This run uses the IHP SG13G2 PDK with a modified .lib file. The gates' delay, capacitance and power values were changed, so the results differ from those of the original IHP SG13G2. The other PDK files (.lef, .gds, wire RC) are unchanged.

===== src/rtl/pal_seq_array_pkg.sv =====
// pal_pkg: frame geometry helpers, configuration FSM encoding and CRC-8 constants
// shared by the pal_seq_array fabric.
`default_nettype none

package pal_pkg;

  localparam logic [7:0] CRC8_POLY = 8'h07;
  localparam int         CRC_LEN   = 8;

  typedef enum logic [1:0] {
    ST_IDLE  = 2'd0,
    ST_SHIFT = 2'd1,
    ST_CHECK = 2'd2
  } cfg_state_e;

  function automatic int cfg_bits(input int n, input int m, input int p);
    return 2 * (n + m) * p + p * m + 2 * m;
  endfunction

  // Macrocell control: bit 2m = registered, 2m+1 = invert.
  function automatic int mc_idx(input int m_i, input int inv);
    return 2 * m_i + inv;
  endfunction

  function automatic int or_idx(input int m, input int p_i, input int m_i);
    return 2 * m + p_i * m + m_i;
  endfunction

  function automatic int and_idx(input int n, input int m, input int p,
                                 input int p_i, input int l_i, input int comp);
    return 2 * m + p * m + 2 * (n + m) * p_i + 2 * l_i + comp;
  endfunction

  function automatic logic [7:0] crc8_step(input logic [7:0] crc, input logic b);
    return {crc[6:0], 1'b0} ^ ((crc[7] ^ b) ? CRC8_POLY : 8'h00);
  endfunction

endpackage

`default_nettype wire


===== src/rtl/pal_seq_array_if.sv =====
// pal_seq_array_if: pad-side bundle of the PAL fabric (inputs, outputs, serial config pins).
`default_nettype none

interface pal_seq_array_if #(
  parameter int N = 8,
  parameter int M = 6
);
  logic         cfg_en;
  logic         cfg_valid;
  logic         cfg_bit;
  logic [N-1:0] in_vals;
  logic [M-1:0] out_vals;
  logic         cfg_busy;
  logic         cfg_done;
  logic         cfg_err;
  logic         cfg_loaded;

  modport master (
    output cfg_en, cfg_valid, cfg_bit, in_vals,
    input  out_vals, cfg_busy, cfg_done, cfg_err, cfg_loaded
  );

  modport slave (
    input  cfg_en, cfg_valid, cfg_bit, in_vals,
    output out_vals, cfg_busy, cfg_done, cfg_err, cfg_loaded
  );
endinterface

`default_nettype wire


===== src/rtl/pal_seq_array_macrocell.sv =====
// pal_macrocell: OR-reduces selected product terms, applies polarity, and picks
// combinational or registered output. Flop Q always feeds back to the AND plane.
`default_nettype none

module pal_macrocell #(
  parameter int P = 17
) (
  input  wire logic         clk,
  input  wire logic         rst,
  input  wire logic         i_clear,
  input  wire logic [P-1:0] i_terms,
  input  wire logic [P-1:0] i_or_mask,
  input  wire logic         i_registered,
  input  wire logic         i_invert,
  output logic              o_out,
  output logic              o_q
);

  logic w_d;
  logic r_q;

  assign w_d = (|(i_terms & i_or_mask)) ^ i_invert;

  // The flop tracks d in both modes so feedback is always the registered value.
  always_ff @(posedge clk) begin
    if (rst || i_clear) begin
      r_q <= 1'b0;
    end else begin
      r_q <= w_d;
    end
  end

  assign o_q   = r_q;
  assign o_out = i_registered ? r_q : w_d;

endmodule

`default_nettype wire


===== src/rtl/pal_seq_array.sv =====
// pal_seq_array: PAL fabric with feedback macrocells and double-buffered serial config.
// Optional macro PAL_CFG_CRC_EN appends a CRC-8 trailer that gates each commit.
`default_nettype none

module pal_seq_array
  import pal_pkg::*;
#(
  parameter int N = 8,
  parameter int M = 6,
  parameter int P = 17
) (
  input  wire logic         clk,
  input  wire logic         rst,
  pal_seq_array_if.slave    bus
);

  localparam int L        = N + M;
  localparam int CFG_BITS = cfg_bits(N, M, P);
`ifdef PAL_CFG_CRC_EN
  localparam int FRAME_LEN = CFG_BITS + CRC_LEN;
`else
  localparam int FRAME_LEN = CFG_BITS;
`endif
  localparam int CNT_W = $clog2(FRAME_LEN + 1);

  localparam logic [CNT_W-1:0] c_cfg_last   = CNT_W'(CFG_BITS - 1);
  localparam logic [CNT_W-1:0] c_frame_last = CNT_W'(FRAME_LEN - 1);

  cfg_state_e          r_state;
  cfg_state_e          w_state_nxt;
  logic [CNT_W-1:0]    r_count;
  logic [CFG_BITS-1:0] r_shadow;
  logic [CFG_BITS-1:0] r_active;
  logic [CFG_BITS-1:0] w_shadow_nxt;
  logic                r_done;
  logic                r_loaded;

  logic w_accept;
  logic w_abort;
  logic w_last;
  logic w_shift_cfg;
  logic w_commit;

  logic [M-1:0] w_q;
  logic [M-1:0] w_out;
  logic [L-1:0] w_lits;
  logic [P-1:0] w_terms;

  assign w_accept     = bus.cfg_en & bus.cfg_valid;
  assign w_shadow_nxt = {r_shadow[CFG_BITS-2:0], bus.cfg_bit};

  always_ff @(posedge clk) begin
    if (rst) begin
      r_state <= ST_IDLE;
    end else begin
      r_state <= w_state_nxt;
    end
  end

  always_comb begin
    w_state_nxt = r_state;
    case (r_state)
      ST_IDLE: begin
        if (w_accept) w_state_nxt = ST_SHIFT;
      end
      ST_SHIFT: begin
        if (!bus.cfg_en) begin
          w_state_nxt = ST_IDLE;
        end else if (w_accept && (r_count == c_cfg_last)) begin
`ifdef PAL_CFG_CRC_EN
          w_state_nxt = ST_CHECK;
`else
          w_state_nxt = ST_IDLE;
`endif
        end
      end
      ST_CHECK: begin
        if (!bus.cfg_en || (w_accept && (r_count == c_frame_last))) begin
          w_state_nxt = ST_IDLE;
        end
      end
      default: w_state_nxt = ST_IDLE;
    endcase
  end

`ifdef PAL_CFG_CRC_EN
  logic [7:0]         r_crc_calc;
  logic [CRC_LEN-2:0] r_crc_rx;
  logic               r_err;
  logic               w_crc_ok;
  logic               w_reject;
`endif

  always_comb begin
    w_abort     = (r_state != ST_IDLE) && !bus.cfg_en;
    w_last      = w_accept && (r_count == c_frame_last);
    w_shift_cfg = w_accept && (r_state != ST_CHECK);
`ifdef PAL_CFG_CRC_EN
    w_crc_ok    = (r_crc_calc == {r_crc_rx, bus.cfg_bit});
    w_commit    = w_last && w_crc_ok;
    w_reject    = w_last && !w_crc_ok;
`else
    w_commit    = w_last;
`endif
  end

  always_ff @(posedge clk) begin
    if (rst) begin
      r_count  <= '0;
      r_shadow <= '0;
      r_active <= '0;
      r_done   <= 1'b0;
      r_loaded <= 1'b0;
    end else begin
      r_done <= w_commit;
      if (w_abort || w_last) begin
        r_count <= '0;
      end else if (w_accept) begin
        r_count <= r_count + 1'b1;
      end
      if (w_shift_cfg) r_shadow <= w_shadow_nxt;
      if (w_commit) begin
`ifdef PAL_CFG_CRC_EN
        r_active <= r_shadow;
`else
        r_active <= w_shadow_nxt;
`endif
        r_loaded <= 1'b1;
      end
    end
  end

`ifdef PAL_CFG_CRC_EN
  // Config bits feed the running CRC; trailer bits are collected for comparison.
  always_ff @(posedge clk) begin
    if (rst || w_abort || w_last) begin
      r_crc_calc <= '0;
      r_crc_rx   <= '0;
      r_err      <= 1'b0;
    end else begin
      r_err <= 1'b0;
      if (w_shift_cfg) r_crc_calc <= crc8_step(r_crc_calc, bus.cfg_bit);
      if (w_accept && (r_state == ST_CHECK)) r_crc_rx <= {r_crc_rx[CRC_LEN-3:0], bus.cfg_bit};
    end
    if (!rst && w_reject) r_err <= 1'b1;
  end
  assign bus.cfg_err = r_err;
`else
  assign bus.cfg_err = 1'b0;
`endif

  assign w_lits = {w_q, bus.in_vals};

  for (genvar gp = 0; gp < P; gp++) begin : g_term
    logic [L-1:0] w_sel_t;
    logic [L-1:0] w_sel_c;
    for (genvar gl = 0; gl < L; gl++) begin : g_lit
      assign w_sel_t[gl] = r_active[and_idx(N, M, P, gp, gl, 0)];
      assign w_sel_c[gl] = r_active[and_idx(N, M, P, gp, gl, 1)];
    end
    // An empty term is forced to 0 rather than the vacuous AND of 1.
    assign w_terms[gp] = (|(w_sel_t | w_sel_c))
                       & (&((~w_sel_t | w_lits) & (~w_sel_c | ~w_lits)));
  end

  for (genvar gm = 0; gm < M; gm++) begin : g_mc
    logic [P-1:0] w_or_mask;
    for (genvar gp = 0; gp < P; gp++) begin : g_or
      assign w_or_mask[gp] = r_active[or_idx(M, gp, gm)];
    end
    pal_macrocell #(.P(P)) u_mc (
      .clk          (clk),
      .rst          (rst),
      .i_clear      (w_commit),
      .i_terms      (w_terms),
      .i_or_mask    (w_or_mask),
      .i_registered (r_active[mc_idx(gm, 0)]),
      .i_invert     (r_active[mc_idx(gm, 1)]),
      .o_out        (w_out[gm]),
      .o_q          (w_q[gm])
    );
  end

  assign bus.out_vals   = w_out;
  assign bus.cfg_busy   = (r_count != '0);
  assign bus.cfg_done   = r_done;
  assign bus.cfg_loaded = r_loaded;

endmodule

`default_nettype wire


===== src/flat_wrapper.sv =====
// flat-port wrapper written by rule: the top's interface ports become plain ports
module pal_seq_array_flat import pal_pkg::*;
#(
  parameter int N = 8,
  parameter int M = 6,
  parameter int P = 17
)
  (clk, rst, bus_cfg_en, bus_cfg_valid, bus_cfg_bit, bus_in_vals, bus_out_vals, bus_cfg_busy, bus_cfg_done, bus_cfg_err, bus_cfg_loaded);
  pal_seq_array_if #(.N(N), .M(M)) bus_i ();
  input  wire logic clk;
  input  wire logic rst;
  input wire logic [$bits(bus_i.cfg_en)-1:0] bus_cfg_en;
  input wire logic [$bits(bus_i.cfg_valid)-1:0] bus_cfg_valid;
  input wire logic [$bits(bus_i.cfg_bit)-1:0] bus_cfg_bit;
  input wire logic [$bits(bus_i.in_vals)-1:0] bus_in_vals;
  output wire logic [$bits(bus_i.out_vals)-1:0] bus_out_vals;
  output wire logic [$bits(bus_i.cfg_busy)-1:0] bus_cfg_busy;
  output wire logic [$bits(bus_i.cfg_done)-1:0] bus_cfg_done;
  output wire logic [$bits(bus_i.cfg_err)-1:0] bus_cfg_err;
  output wire logic [$bits(bus_i.cfg_loaded)-1:0] bus_cfg_loaded;
  assign bus_i.cfg_en = bus_cfg_en;
  assign bus_i.cfg_valid = bus_cfg_valid;
  assign bus_i.cfg_bit = bus_cfg_bit;
  assign bus_i.in_vals = bus_in_vals;
  assign bus_out_vals = bus_i.out_vals;
  assign bus_cfg_busy = bus_i.cfg_busy;
  assign bus_cfg_done = bus_i.cfg_done;
  assign bus_cfg_err = bus_i.cfg_err;
  assign bus_cfg_loaded = bus_i.cfg_loaded;
  pal_seq_array #(.N(N), .M(M), .P(P)) u_core (.clk(clk), .rst(rst), .bus(bus_i));
endmodule

===== config.mk =====
export PLATFORM = ihp-sg13g2
export DESIGN_NAME = pal_seq_array_flat
export DESIGN_NICKNAME = d
export VERILOG_FILES = /design/src/rtl/pal_seq_array_pkg.sv /design/src/rtl/pal_seq_array_if.sv /design/src/rtl/pal_seq_array_macrocell.sv /design/src/rtl/pal_seq_array.sv /design/src/flat_wrapper.sv
export SDC_FILE = /design/constraint.sdc
export NUM_CORES = 2
export LEC_CHECK = 0
export ABC_AREA = 1
export BUFFER_PORTS_ARGS = -buffer_cell sg13g2_buf_2
export CAP_MARGIN = 5
export CELL_PAD_IN_SITES_DETAIL_PLACEMENT = 1
export CELL_PAD_IN_SITES_GLOBAL_PLACEMENT = 2
export CORE_UTILIZATION = 35
export CTS_CLUSTER_SIZE = 6
export DETAILED_ROUTE_END_ITERATION = 8
export LIB_FILES = /design/modified/sg13g2_stdcell_typ_1p20V_25C.lib
export PLACE_DENSITY_LB_ADDON = 0.08
export RECOVER_POWER = 50
export SETUP_SLACK_MARGIN = 0.02
export SLEW_MARGIN = 20
export SYNTH_ARGS = -nofsm -noshare
export SYNTH_HDL_FRONTEND = slang
export SYNTH_SLANG_ARGS = --single-unit
export TNS_END_PERCENT = 20

===== constraint.sdc =====
create_clock -name clk -period 2.65 [get_ports clk]
set_input_delay 0.265 -clock clk [delete_from_list [all_inputs] [get_ports clk]]
set_output_delay 0.265 -clock clk [all_outputs]
set_load 0.005 [all_outputs]

===== ihp-sg13g2_excerpts/config.mk =====
# Some lines of ihp-sg13g2/config.mk
# A value set with ?= is a default, which the design's own settings replace.
export DONT_USE_CELLS += \
sg13g2_lgcp_1 \
sg13g2_sighold \
sg13g2_slgcp_1 \
sg13g2_dfrbp_2
export CORE_MARGIN ?= 17.5
export PLACE_DENSITY ?= 0.65
export MIN_ROUTING_LAYER    ?= Metal2
export MAX_ROUTING_LAYER    ?= Metal5

===== ihp-sg13g2_excerpts/tech.lef =====
# Some lines of ihp-sg13g2/lef/sg13g2_tech.lef
LAYER Metal2
  TYPE ROUTING ;
  DIRECTION VERTICAL ;
  PITCH 0.48 ;
  WIDTH 0.20 ;
END Metal2
LAYER Metal3
  TYPE ROUTING ;
  DIRECTION HORIZONTAL ;
  PITCH 0.42 ;
  WIDTH 0.20 ;
END Metal3
LAYER Metal4
  TYPE ROUTING ;
  DIRECTION VERTICAL ;
  PITCH 0.48 ;
  WIDTH 0.20 ;
END Metal4
LAYER Metal5
  TYPE ROUTING ;
  DIRECTION HORIZONTAL ;
  PITCH 0.42 ;
  WIDTH 0.20 ;
END Metal5
# Some lines of ihp-sg13g2/lef/sg13g2_stdcell.lef
SITE CoreSite
  CLASS CORE ;
  SIZE 0.48 BY 3.78 ;
END CoreSite

===== ihp-sg13g2_excerpts/setRC.tcl =====
# Some lines of ihp-sg13g2/setRC.tcl
# Resistance in kohm and capacitance in pF, per um of wire. Final timing uses extracted values instead.
set_layer_rc -layer Metal2 -resistance 2.53519E-03 -capacitance 1.69121E-04
set_layer_rc -layer Metal3 -resistance 1.54329E-03 -capacitance 1.82832E-04
set_layer_rc -layer Metal4 -resistance 6.31424E-04 -capacitance 1.66454E-04
set_layer_rc -layer Metal5 -resistance 6.84051E-04 -capacitance 8.57431E-05
set_wire_rc -signal -resistance 2.07259E-03 -capacitance 1.73072E-04
set_wire_rc -clock -resistance 2.48603E-03 -capacitance 1.44812E-04

===== ihp-sg13g2_excerpts/modified/cells.lib =====
/* Modified .lib (not the original IHP SG13G2 values) */
/* Excerpt of the modified library that the flow read. Cells: for some kinds of gate, the type with
   the most total area after synthesis. Some cells of the worst setup path after layout are
   included. Delay tables are given for some arcs of that path, cut to the rows and columns near its
   slews and loads. The other tables are samples, cut to their first index points. Other cells,
   attributes and tables are omitted. */
/* /design/modified/sg13g2_stdcell_typ_1p20V_25C.lib (modified) */
library (sg13g2_stdcell_typ_1p20V_25C) {
  delay_model : table_lookup;
  capacitive_load_unit (1,pf);
  leakage_power_unit : "1pW";
  time_unit : "1ns";
  voltage_unit : "1V";
  nom_voltage : 1.2;
  power_lut_template (POWER_7x7ds1) {
    variable_1 : input_transition_time;
    variable_2 : total_output_net_capacitance;
  }
  lu_table_template (TIMING_DELAY_7x7ds1) {
    variable_1 : input_net_transition;
    variable_2 : total_output_net_capacitance;
  }
  power_lut_template (passive_POWER_7x1ds1) {
    variable_1 : input_transition_time;
  }
  cell (sg13g2_a21oi_1) {
    area : 9.072;
    cell_leakage_power : 140.807;
    pin (Y) {
      direction : "output";
      function : "!((A1*A2)+B1)";
      timing () {
        related_pin : "A1";
        timing_sense : negative_unate;
        timing_type : combinational;
        cell_rise (TIMING_DELAY_7x7ds1) {
          index_1 ("0.0186, 0.0966, 0.174");
          index_2 ("0.001, 0.0234, 0.039");
          values ( \
            "0.0614524, 0.234101, 0.352044", \
            "0.0951686, 0.276622, 0.395121", \
            "0.113625, 0.312372, 0.432379" \
          );
        }
      }
      internal_power () {
        related_pin : "B1";
        rise_power (POWER_7x7ds1) {
          index_1 ("0.0186, 0.0966");
          index_2 ("0.001, 0.0234");
          values ( \
            "0.00182997, 0.00219508", \
            "0.00178146, 0.00199201" \
          );
        }
      }
    }
    pin (A1) {
      direction : "input";
      capacitance : 0.00364684;
    }
    pin (A2) {
      direction : "input";
      capacitance : 0.00368988;
    }
    pin (B1) {
      direction : "input";
      capacitance : 0.00348273;
    }
  }
  cell (sg13g2_and2_1) {
    area : 9.072;
    cell_leakage_power : 192.654;
    pin (X) {
      direction : "output";
      function : "(A*B)";
      timing () {
        related_pin : "A";
        timing_sense : positive_unate;
        timing_type : combinational;
        cell_rise (TIMING_DELAY_7x7ds1) {
          index_1 ("0.0186, 0.0966");
          index_2 ("0.001, 0.0234");
          values ( \
            "0.0696124, 0.141836", \
            "0.103412, 0.176657" \
          );
        }
      }
    }
    pin (A) {
      direction : "input";
      capacitance : 0.00340703;
    }
    pin (B) {
      direction : "input";
      capacitance : 0.0033984;
    }
  }
  cell (sg13g2_buf_1) {
    area : 7.2576;
    pin (X) {
      direction : "output";
      function : "A";
      timing () {
        related_pin : "A";
        timing_sense : positive_unate;
        timing_type : combinational;
        cell_rise (TIMING_DELAY_7x7ds1) {
          index_1 ("0.0186, 0.0966, 0.174");
          index_2 ("0.001, 0.0234");
          values ( \
            "0.05318, 0.123387", \
            "0.0887825, 0.159674", \
            "0.111053, 0.182734" \
          );
        }
        cell_fall (TIMING_DELAY_7x7ds1) {
          index_1 ("0.0186, 0.0966");
          index_2 ("0.001, 0.0234");
          values ( \
            "0.0563872, 0.115443", \
            "0.091465, 0.152086" \
          );
        }
      }
    }
    pin (A) {
      direction : "input";
      capacitance : 0.00298767;
    }
  }
  cell (sg13g2_buf_16) {
    area : 45.36;
    cell_leakage_power : 2590.68;
    pin (X) {
      direction : "output";
      function : "A";
    }
    pin (A) {
      direction : "input";
      capacitance : 0.0225059;
    }
  }
  cell (sg13g2_dfrbpq_1) {
    area : 48.9888;
    cell_leakage_power : 852.562;
    pin (Q) {
      direction : "output";
      function : "IQ";
    }
    pin (CLK) {
      direction : "input";
      capacitance : 0.00384986;
      internal_power () {
        rise_power (passive_POWER_7x1ds1) {
          index_1 ("0.0186, 0.0966");
          values ( \
            "0.0082851, 0.00799537" \
          );
        }
      }
    }
    pin (D) {
      direction : "input";
      capacitance : 0.00197327;
    }
    pin (RESET_B) {
      direction : "input";
      capacitance : 0.00707046;
    }
    ff (IQ,IQN) {
      clear : "RESET_B'";
      clocked_on : "CLK";
      next_state : "D";
    }
  }
  cell (sg13g2_dfrbpq_2) {
    area : 50.8032;
    pin (Q) {
      direction : "output";
      function : "IQ";
      timing () {
        related_pin : "CLK";
        timing_sense : non_unate;
        timing_type : rising_edge;
        cell_rise (TIMING_DELAY_7x7ds1) {
          index_1 ("0.0186, 0.0966");
          index_2 ("0.001, 0.0468, 0.078");
          values ( \
            "0.288064, 0.411501, 0.486423", \
            "0.352648, 0.47607, 0.550935" \
          );
        }
      }
    }
    pin (CLK) {
      direction : "input";
      capacitance : 0.00386289;
    }
    pin (D) {
      direction : "input";
      capacitance : 0.00197836;
    }
    pin (RESET_B) {
      direction : "input";
      capacitance : 0.0071317;
    }
    ff (IQ,IQN) {
      clear : "RESET_B'";
      clocked_on : "CLK";
      next_state : "D";
    }
  }
  cell (sg13g2_inv_1) {
    area : 5.4432;
    cell_leakage_power : 143.017;
    pin (Y) {
      direction : "output";
      function : "!(A)";
    }
    pin (A) {
      direction : "input";
      capacitance : 0.00286745;
    }
  }
  cell (sg13g2_inv_16) {
    area : 34.4736;
    pin (Y) {
      direction : "output";
      function : "!(A)";
      timing () {
        related_pin : "A";
        timing_sense : negative_unate;
        timing_type : combinational;
        cell_fall (TIMING_DELAY_7x7ds1) {
          index_1 ("0.0186, 0.0966");
          index_2 ("0.001, 0.3744");
          values ( \
            "0.0209929, 0.0841795", \
            "0.0384454, 0.134501" \
          );
        }
      }
    }
    pin (A) {
      direction : "input";
      capacitance : 0.0435406;
    }
  }
  cell (sg13g2_nand2_1) {
    area : 7.2576;
    cell_leakage_power : 119.431;
    pin (Y) {
      direction : "output";
      function : "!(A*B)";
      internal_power () {
        related_pin : "B";
        rise_power (POWER_7x7ds1) {
          index_1 ("0.0186, 0.0966, 0.174");
          index_2 ("0.001, 0.0234, 0.039");
          values ( \
            "0.00251278, 0.00270283, 0.00267104", \
            "0.00231626, 0.00252747, 0.00253417", \
            "0.00246613, 0.00244804, 0.00249584" \
          );
        }
      }
    }
    pin (A) {
      direction : "input";
      capacitance : 0.00415574;
    }
    pin (B) {
      direction : "input";
      capacitance : 0.00428849;
    }
  }
  cell (sg13g2_nand2_2) {
    area : 10.8864;
    pin (Y) {
      direction : "output";
      function : "!(A*B)";
      timing () {
        related_pin : "B";
        timing_sense : negative_unate;
        timing_type : combinational;
        cell_fall (TIMING_DELAY_7x7ds1) {
          index_1 ("0.0186, 0.0966, 0.174");
          index_2 ("0.001, 0.0468");
          values ( \
            "0.0466203, 0.185127", \
            "0.0797241, 0.236513", \
            "0.0983096, 0.280367" \
          );
        }
      }
    }
    pin (A) {
      direction : "input";
      capacitance : 0.00805193;
    }
    pin (B) {
      direction : "input";
      capacitance : 0.00822691;
    }
  }
  cell (sg13g2_nor2_1) {
    area : 7.2576;
    cell_leakage_power : 158.384;
    pin (Y) {
      direction : "output";
      function : "!(A+B)";
      timing () {
        related_pin : "A";
        timing_sense : negative_unate;
        timing_type : combinational;
        cell_rise (TIMING_DELAY_7x7ds1) {
          index_1 ("0.0186, 0.0966");
          index_2 ("0.001, 0.0234, 0.039");
          values ( \
            "0.0549517, 0.226521, 0.344132", \
            "0.0859499, 0.267292, 0.385299" \
          );
        }
      }
    }
    pin (A) {
      direction : "input";
      capacitance : 0.00428736;
    }
    pin (B) {
      direction : "input";
      capacitance : 0.00411587;
    }
  }
  cell (sg13g2_o21ai_1) {
    area : 9.072;
    cell_leakage_power : 231.751;
    pin (Y) {
      direction : "output";
      function : "!((A1+A2)*B1)";
      timing () {
        related_pin : "A1";
        timing_sense : negative_unate;
        timing_type : combinational;
        cell_rise (TIMING_DELAY_7x7ds1) {
          index_1 ("0.0186, 0.0966, 0.174");
          index_2 ("0.001, 0.0234, 0.039");
          values ( \
            "0.116304, 0.389111, 0.575912", \
            "0.165906, 0.445496, 0.632789", \
            "0.198158, 0.493751, 0.68173" \
          );
        }
      }
    }
    pin (A1) {
      direction : "input";
      capacitance : 0.00448416;
    }
    pin (A2) {
      direction : "input";
      capacitance : 0.004443;
    }
    pin (B1) {
      direction : "input";
      capacitance : 0.00426881;
    }
  }
  cell (sg13g2_tiehi) {
    area : 7.2576;
    cell_leakage_power : 142.843;
    pin (L_HI) {
      direction : "output";
      function : "1";
    }
  }
  cell (sg13g2_xnor2_1) {
    area : 14.5152;
    cell_leakage_power : 313.575;
    pin (Y) {
      direction : "output";
      function : "!(A^B)";
      timing () {
        related_pin : "A";
        timing_sense : non_unate;
        timing_type : combinational;
        cell_rise (TIMING_DELAY_7x7ds1) {
          index_1 ("0.0186, 0.0966");
          index_2 ("0.001, 0.0234, 0.039");
          values ( \
            "0.0658193, 0.225562, 0.33438", \
            "0.0991447, 0.264485, 0.373744" \
          );
        }
      }
    }
    pin (A) {
      direction : "input";
      capacitance : 0.00781429;
    }
    pin (B) {
      direction : "input";
      capacitance : 0.00707275;
    }
  }
}

Results with the modified .lib:
Word-level counts from Yosys, hierarchy flattened
Cells that the tools add are included.
- word-level logic and storage cells: 216
- input port bits: 13
- register bits: 1199
- mux-type cells: 11
- reduce and logical (&&, ||, !) cells: 52
- bitwise gates (word level): 133
- $add $sub $neg: 1
- equal/unequal tests: 7
- operator list (operator ; number):
    $or A14 B14 Y14 ; 51
    $not A14 Y14 ; 35
    $and A14 B14 Y14 ; 17
    $reduce_and A14 Y1 ; 17
    $reduce_or A14 Y1 ; 17
    $and A17 B17 Y17 ; 6
    $reduce_or A17 Y1 ; 6
    $and A1 B1 Y1 ; 18
    $add A10 B1 Y10 const B ; 1
    $eq A10 B10 Y1 const B ; 1
    $reduce_bool A10 Y1 ; 1
    $mux W2 ; 4
    $mux W1 ; 6
    $pmux W2 S3 ; 1
    $xor A1 B1 Y1 ; 6
    $ne A2 B1 Y1 const B ; 2
    $logic_and A1 B1 Y1 ; 3
    $logic_or A1 B1 Y1 ; 3
    $ne A3 B3 Y1 const B ; 1
    $reduce_and A3 Y1 ; 1
    $eq A2 B1 Y1 const B ; 1
    $eq A2 B2 Y1 const B ; 1
    $logic_not A2 Y1 ; 1
    $ne A2 B2 Y1 const B ; 1
    3 further kinds ; 3

Depth between registers and ports, before layout
- depth after elaboration: 9
- depth in mapped cells: 18
- gate-level depth less buffers: 15

Cells and area by module
From an unflattened synthesis, not the netlist that was laid out.
- cells, all modules: 6759
- area, all modules: 113074.6 sq um
- by module, submodules not included (module ; area each (sq um) ; times used ; cells an instance):
    pal_seq_array ; 110984.4 ; 1 ; 6543
    pal_macrocell ; 348.4 ; 6 ; 36

Worst setup path before layout
OpenSTA, ideal clock, no wires.
- path type: reg-to-output
- start: reg u_core.g_mc[2].u_mc.r_q
- end: out bus_out_vals[3]
- cell stages (with the launch flop): 17
- arrival time: 2.050 ns
- buffers on the path: 4
- path slack: 0.335 ns
- required time: 2.385 ns
- cell sequence: dfrbpq_1 > buf_16 > buf_16 > buf_16 > nor2_2 > nor2_2 > nand2_2 > nor2_2 > nand2_2 > nor2_2 > nand3_1 > o21ai_1 > nor2_1 > and3_1 > xnor2_1 > a21oi_2 > buf_1
- word-level cells in the longest chain between the ends: 9
- elaborated cells between the ends (all ways): 90
- classes of those cells: 1 x mux; 71 x bitwise; 18 x reduce/logical
- ends and longest elaborated chain (element ; line ; text):
    start: declaration ; pal_seq_array_macrocell.sv:20 ; logic r_q;
    start signal: assignment ; pal_seq_array_macrocell.sv:29 ; r_q <= w_d;
    $not A14 Y14 ; pal_seq_array.sv:163 ; & (&((~w_sel_t | w_lits) & (~w_sel_c | ~w_lits)));
    $or A14 B14 Y14 ; pal_seq_array.sv:163 ;
    $and A14 B14 Y14 ; pal_seq_array.sv:163 ;
    $reduce_and A14 Y1 ; pal_seq_array.sv:163 ;
    $and A1 B1 Y1 ; pal_seq_array.sv:163 ;
    $and A17 B17 Y17 * ; pal_seq_array_macrocell.sv:22 ; assign w_d = (|(i_terms & i_or_mask)) ^ i_invert;
    $reduce_or A17 Y1 * ; pal_seq_array_macrocell.sv:22 ;
    $xor A1 B1 Y1 * ; pal_seq_array_macrocell.sv:22 ;
    $mux W1 * ; pal_seq_array_macrocell.sv:34 ; assign o_out = i_registered ? r_q : w_d;
    end: declaration ; flat_wrapper.sv:16 ; output wire logic [$bits(bus_i.out_vals)-1:0] bus_out_vals;
Every way passes the cells marked *; elsewhere a longest branch is shown, timed or not.

Worst setup path in the final report
- start: reg u_core.g_mc[2].u_mc.r_q
- end: reg u_core.g_mc[3].u_mc.r_q
- word-level cells in the longest chain between the ends: 8
- elaborated cells between the ends (all ways): 89
- classes of those cells: 71 x bitwise; 18 x reduce/logical
- ends and longest elaborated chain (element ; line):
    $not A14 Y14 ; pal_seq_array.sv:163
    $or A14 B14 Y14 ; pal_seq_array.sv:163
    $and A14 B14 Y14 ; pal_seq_array.sv:163
    $reduce_and A14 Y1 ; pal_seq_array.sv:163
    $and A1 B1 Y1 ; pal_seq_array.sv:163
    $and A17 B17 Y17 * ; pal_seq_array_macrocell.sv:22
    $reduce_or A17 Y1 * ; pal_seq_array_macrocell.sv:22
    $xor A1 B1 Y1 * ; pal_seq_array_macrocell.sv:22
    end signal: assignment ; pal_seq_array_macrocell.sv:29
    end: declaration ; pal_seq_array_macrocell.sv:20
Marked as above.
A chain may end at the register's enable or synchronous reset.

Use of the excerpt's cells after synthesis
- cells by type (cell ; number ; area of all instances (sq um)):
    dfrbpq_1 ; 1198 ; 58688.6
    nand2_1 ; 2230 ; 16184.4
    a21oi_1 ; 599 ; 5434.1
    o21ai_1 ; 345 ; 3129.8
    and2_1 ; 300 ; 2721.6
    nor2_1 ; 361 ; 2620.0
    inv_1 ; 349 ; 1899.7
    buf_16 ; 40 ; 1814.4
    buf_1 ; 210 ; 1524.1
    nand2_2 ; 54 ; 587.9
    inv_16 ; 7 ; 241.3
    xnor2_1 ; 6 ; 87.1
    tiehi ; 1 ; 7.3
    types not in the excerpt (19) ; 677 ; 8511.4
    total ; 6377 ; 103451.6

Cell delays on the worst setup path of the routed design
Loads are pin plus wire capacitance. Wire resistance can move a delay away from a plain table lookup.
- path type: reg-to-reg
- clock arrival at the launching flip-flop: 0.5132 ns
- arc by arc (cell ; pins ; edge in and out ; wire delay to the input (ns) ; input slew (ns) ; fanout ; load (pF) ; cell delay (ns)):
    dfrbpq_2 ; CLK->Q ; rise->rise ; 0.0000 ; 0.0257 ; 2 ; 0.0219 ; 0.3501
    buf_8 ; A->X ; rise->rise ; 0.0004 ; 0.0970 ; 5 ; 0.1207 ; 0.1450
    inv_16 ; A->Y ; rise->fall ; 0.0108 ; 0.0823 ; 7 ; 0.1811 ; 0.0688
    buf_1 ; A->X ; fall->fall ; 0.0002 ; 0.0632 ; 1 ; 0.0125 ; 0.1070
    buf_2 ; A->X ; fall->fall ; 0.0002 ; 0.0512 ; 3 ; 0.0344 ; 0.1297
    nand2_2 ; A->Y ; fall->rise ; 0.0004 ; 0.0694 ; 1 ; 0.0086 ; 0.0640
    nand2_1 ; A->Y ; rise->fall ; 0.0001 ; 0.0749 ; 1 ; 0.0052 ; 0.0925
    nor2_1 ; A->Y ; fall->rise ; 0.0000 ; 0.0688 ; 1 ; 0.0041 ; 0.0998
    and2_1 ; A->X ; rise->rise ; 0.0000 ; 0.0763 ; 1 ; 0.0093 ; 0.1217
    nand2_2 ; B->Y ; rise->fall ; 0.0001 ; 0.0531 ; 1 ; 0.0102 ; 0.0907
    nor2_2 ; A->Y ; fall->rise ; 0.0001 ; 0.0731 ; 2 ; 0.0196 ; 0.1510
    nand2_2 ; A->Y ; rise->fall ; 0.0005 ; 0.1291 ; 3 ; 0.0236 ; 0.1642
    [6 not listed] ; - ; - ; - ; - ; - ; - ; -
    buf_1 ; A->X ; rise->rise ; 0.0002 ; 0.1701 ; 1 ; 0.0079 ; 0.1321
    buf_1 ; A->X ; rise->rise ; 0.0001 ; 0.0488 ; 1 ; 0.0056 ; 0.0816
    buf_1 ; A->X ; rise->rise ; 0.0001 ; 0.0354 ; 1 ; 0.0070 ; 0.0797
    buf_1 ; A->X ; rise->rise ; 0.0001 ; 0.0405 ; 1 ; 0.0057 ; 0.0778
    buf_1 ; A->X ; rise->rise ; 0.0001 ; 0.0352 ; 1 ; 0.0040 ; 0.0703
    buf_1 ; A->X ; rise->rise ; 0.0000 ; 0.0286 ; 1 ; 0.0043 ; 0.0679
    buf_1 ; A->X ; rise->rise ; 0.0000 ; 0.0291 ; 1 ; 0.0047 ; 0.0697
    buf_1 ; A->X ; rise->rise ; 0.0000 ; 0.0310 ; 1 ; 0.0054 ; 0.0728
    buf_1 ; A->X ; rise->rise ; 0.0001 ; 0.0339 ; 1 ; 0.0038 ; 0.0689
    buf_1 ; A->X ; rise->rise ; 0.0000 ; 0.0274 ; 1 ; 0.0059 ; 0.0727
    buf_2 ; A->X ; rise->rise ; 0.0001 ; 0.0358 ; 1 ; 0.0117 ; 0.0864
    nor2_2 ; B->Y ; rise->fall ; 0.0002 ; 0.0375 ; 1 ; 0.0026 ; 0.0349
- arrival time: 3.8084 ns
- required time: 2.9451 ns
- path slack: -0.8632 ns

Results with the modified .lib:
==> flow_summary.yaml <==
worst_hold_path:
  hold_class: "primary input to flop"
  hp-start: "bus_cfg_en"
  hold_end: "u_core.r_state[0]"
  min_path_cells: 4
timing:
  slew_violations: 0
  fmax_mhz: 285
  drv_fanout: 1
  fin_crit_ps: 3510
  setup_ws_ps: -863
  tns_ps: -6320
  skew_ps: 23.6
  finalSetupViolCount: 12
  rsz0062_at_grt: "true"
  min_period_over_period: 1.33
  relSlewSlack: 0.795
  whs_ps: 165
  tightest_slew_ps: 515
  hold_viol_final: 0
placed_design:
  pre_cts_slack_ps: -734
  gp_congestion: 0.448
  place_area_um2: 117000
  place_hpwl_um: 201000
  io_buffer_count: 21
grt:
  antenna_found_initial: 4
  grt_pass1_wl_um: 375000
  grt_pass1_vias: 49000
  grt_overflow: 0
  grt_usage: 0.0974
  grt_max_degree: 17
die:
  io_pins: 23
  nWellTaps: 0
  rows: 143
  die_area_um2: 335000
  die_x_um: 579
  initial_core_util: 0.352
  core_um2: 294000
  die_h_um: 579
clock_tree:
  clock_latency_ps: 540
  htree_levels: 5
  clkTransAtPathRegs_ps: 30
  root_buffer: "buf_16"
  cts_buffers: 249
  cts_tree: "done"
  cts.sinks: 1198
  cts_max_path_buffers: 4
synthesis:
  syn_area_per_cell_um2: 16.2
  seq_area_frac_synth: 0.567
  ys.warnings.count: 1
  syn_inst: 6377
  synth_cell_types: 32
  synth.cell_area_um2: 103000
  ys_ff_latch: 1198
detailed_routing:
  final_antenna_net_count: 0
  wire_per_inst_um: 30.1
  via_count: 44600
  drt_iter0_drc: 1586
  drt-total-wl_um: 255000
  drc: 0
  viasPerCell: 5.25
  drt_first_pass_iters: 4
status:
  status: "finished with violations"
  violations: "max-fanout violations, negative setup slack"
final_layout:
  utilization: 0.442
  fin_nets: 8492
  drive_above_1_share: 0.0956
  final_common_cell: "nand2_1"
  final.fill_count: 20200
  mostFrequentLayoutCells: "2,183 x nand2_1, 1,198 x tiehi, 1,189 x dfrbpq_1"
  synthToLayoutAreaGrowth_pct: 25.5
  fin_area_um2: 130000
power:
  power_density_nw_per_um2: 347
  ir_worst_vdd_mv: 11.6
  p_leak_nw: 24000
critical_path:
  cp_max_fo: 7
  r2r_setup_slack_ps: -860
  crit_path_top_delay_cell: "dfrbpq_2"
  critPathCaptureType: "flop"
  rr_worst_depth: 29
  r2r-end: "u_core.g_mc[3].u_mc.o_q"
  crit_required_ps: 2950
  cp-start-kind: "flop"
  r2r_start: "u_core.g_mc[2].u_mc.o_q"
  arrival_ps: 3810
  path_class: "flop to flop"
  critical-path-max-stage-delay_ps: 350
  cp_common_cell: "buf_1"
flow_run:
  drv_cap: 0
==> cells by family (layout without fill, tap and decap cells) <==
family	after synthesis	after routing	synth area share
AO/OA/AOI/OAI	1199	1199	0.114
XOR/XNOR	6	6	0.000842
buffers and inverters	766	1678	0.0746
other	2	1200	0.000140
flip-flops	1198	1198	0.567
AND/OR/NAND/NOR	3206	3206	0.243
==> cell type report <==
class | count | area [µm²] | share of cell area
Clock buffer | 257 | 11700 | 0.0898
Clock inverter | 1 | 7.26 | 0.0000559
Tie cell | 1199 | 8700 | 0.0670
Multi-Input combinational cell | 4411 | 37300 | 0.288
Timing Repair Buffer | 1049 | 11100 | 0.0852
Inverter | 371 | 2350 | 0.0181
Sequential cell | 1198 | 58700 | 0.452
Antenna cell | 1 | 5.44 | 0.0000419
==> flip-flops by register name, indices dropped and copies added (netlist names) <==
register	flops
u_core.bus.cfg_done	1
u_core.bus.cfg_loaded	1
u_core.g_mc.u_mc.o_q	6
u_core.r_active	590
u_core.r_count	10
u_core.r_shadow	589
u_core.r_state	1
==> cell usage after synthesis, drive strengths merged <==
cell	count	area, µm²
nand2	2284	16800
dfrbpq	1198	58700
a21oi	605	5520
nor2	406	3110
buf	395	5390
inv	371	2330
o21ai	345	3130
and2	302	2740
a21o	248	3150
nand3	67	608
and4	63	914
and3	46	584
nor3	16	145
nand4	13	142
nor4	8	98.0
xnor2	6	87.1
a221oi	1	14.5
nor2b	1	9.07
tiehi	1	7.26
tielo	1	7.26
==> where the power goes <==
group | switching, mW | total (mW) | internal, mW
combinational | 0.934 | 1.24 | 0.303
clock | 7.94 | 25.4 | 17.5
sequential | 0.00212 | 18.4 | 18.4
==> per-stage QoR <==
step / power [mW] / std cells
3_5_place_dp: 19.8 / 8177
2_1_floorplan: 19.3 / 7574
6_report: 45.0 / 8487
4_1_cts: 45.3 / 8467
5_1_grt: 46.1 / 8486
3_3_place_gp: 19.8 / 8177
==> how the worst max path moves through the flow <==
stage | start | to | cells after the start
floorplan | u_core.g_mc[2].u_mc.o_q | bus_out_vals[3] | 16
global placement | u_core.g_mc[5].u_mc.o_q | bus_out_vals[5] | 16
detailed placement | bus_in_vals[4] | bus_out_vals[5] | 19
CTS | u_core.g_mc[0].u_mc.o_q | bus_out_vals[5] | 18
global route | u_core.g_mc[2].u_mc.o_q | bus_out_vals[3] | 19
finish | u_core.g_mc[2].u_mc.o_q | u_core.g_mc[3].u_mc.o_q | 29
==> worst max-delay path, delay by kind of cell (launching register included) <==
family                    cells  cell delay [ps]
xor gates and xnor gates      1              160
and+or+nand+nor              10             1030
DFF                           1              350
buffers and inverters        17             1540
AOI/OAI and AO/OA             1              180
==> metal layers <==
metal	vias up	routed length (µm)	track usage	share of wire
Metal5	-	16	0	0.000063
Metal2	19900	135000	0.228	0.53
Metal3	265	119000	0.166	0.47
Metal4	2	1860	0.000221	0.0073
Metal1	24400	-	-	-
==> what timing repair did <==
action | 4_1_cts | 5_1_grt
setup buffers | 31 | 22
endpoints found under the setup margin | 12 | 338
resized for setup | 91 | 59
pin swaps | 46 | 56
gates cloned | 0 | 0
hold endpoints to repair | 2 | 0
hold buffers | 1 | 0
(Power assumes the default switching activity.)
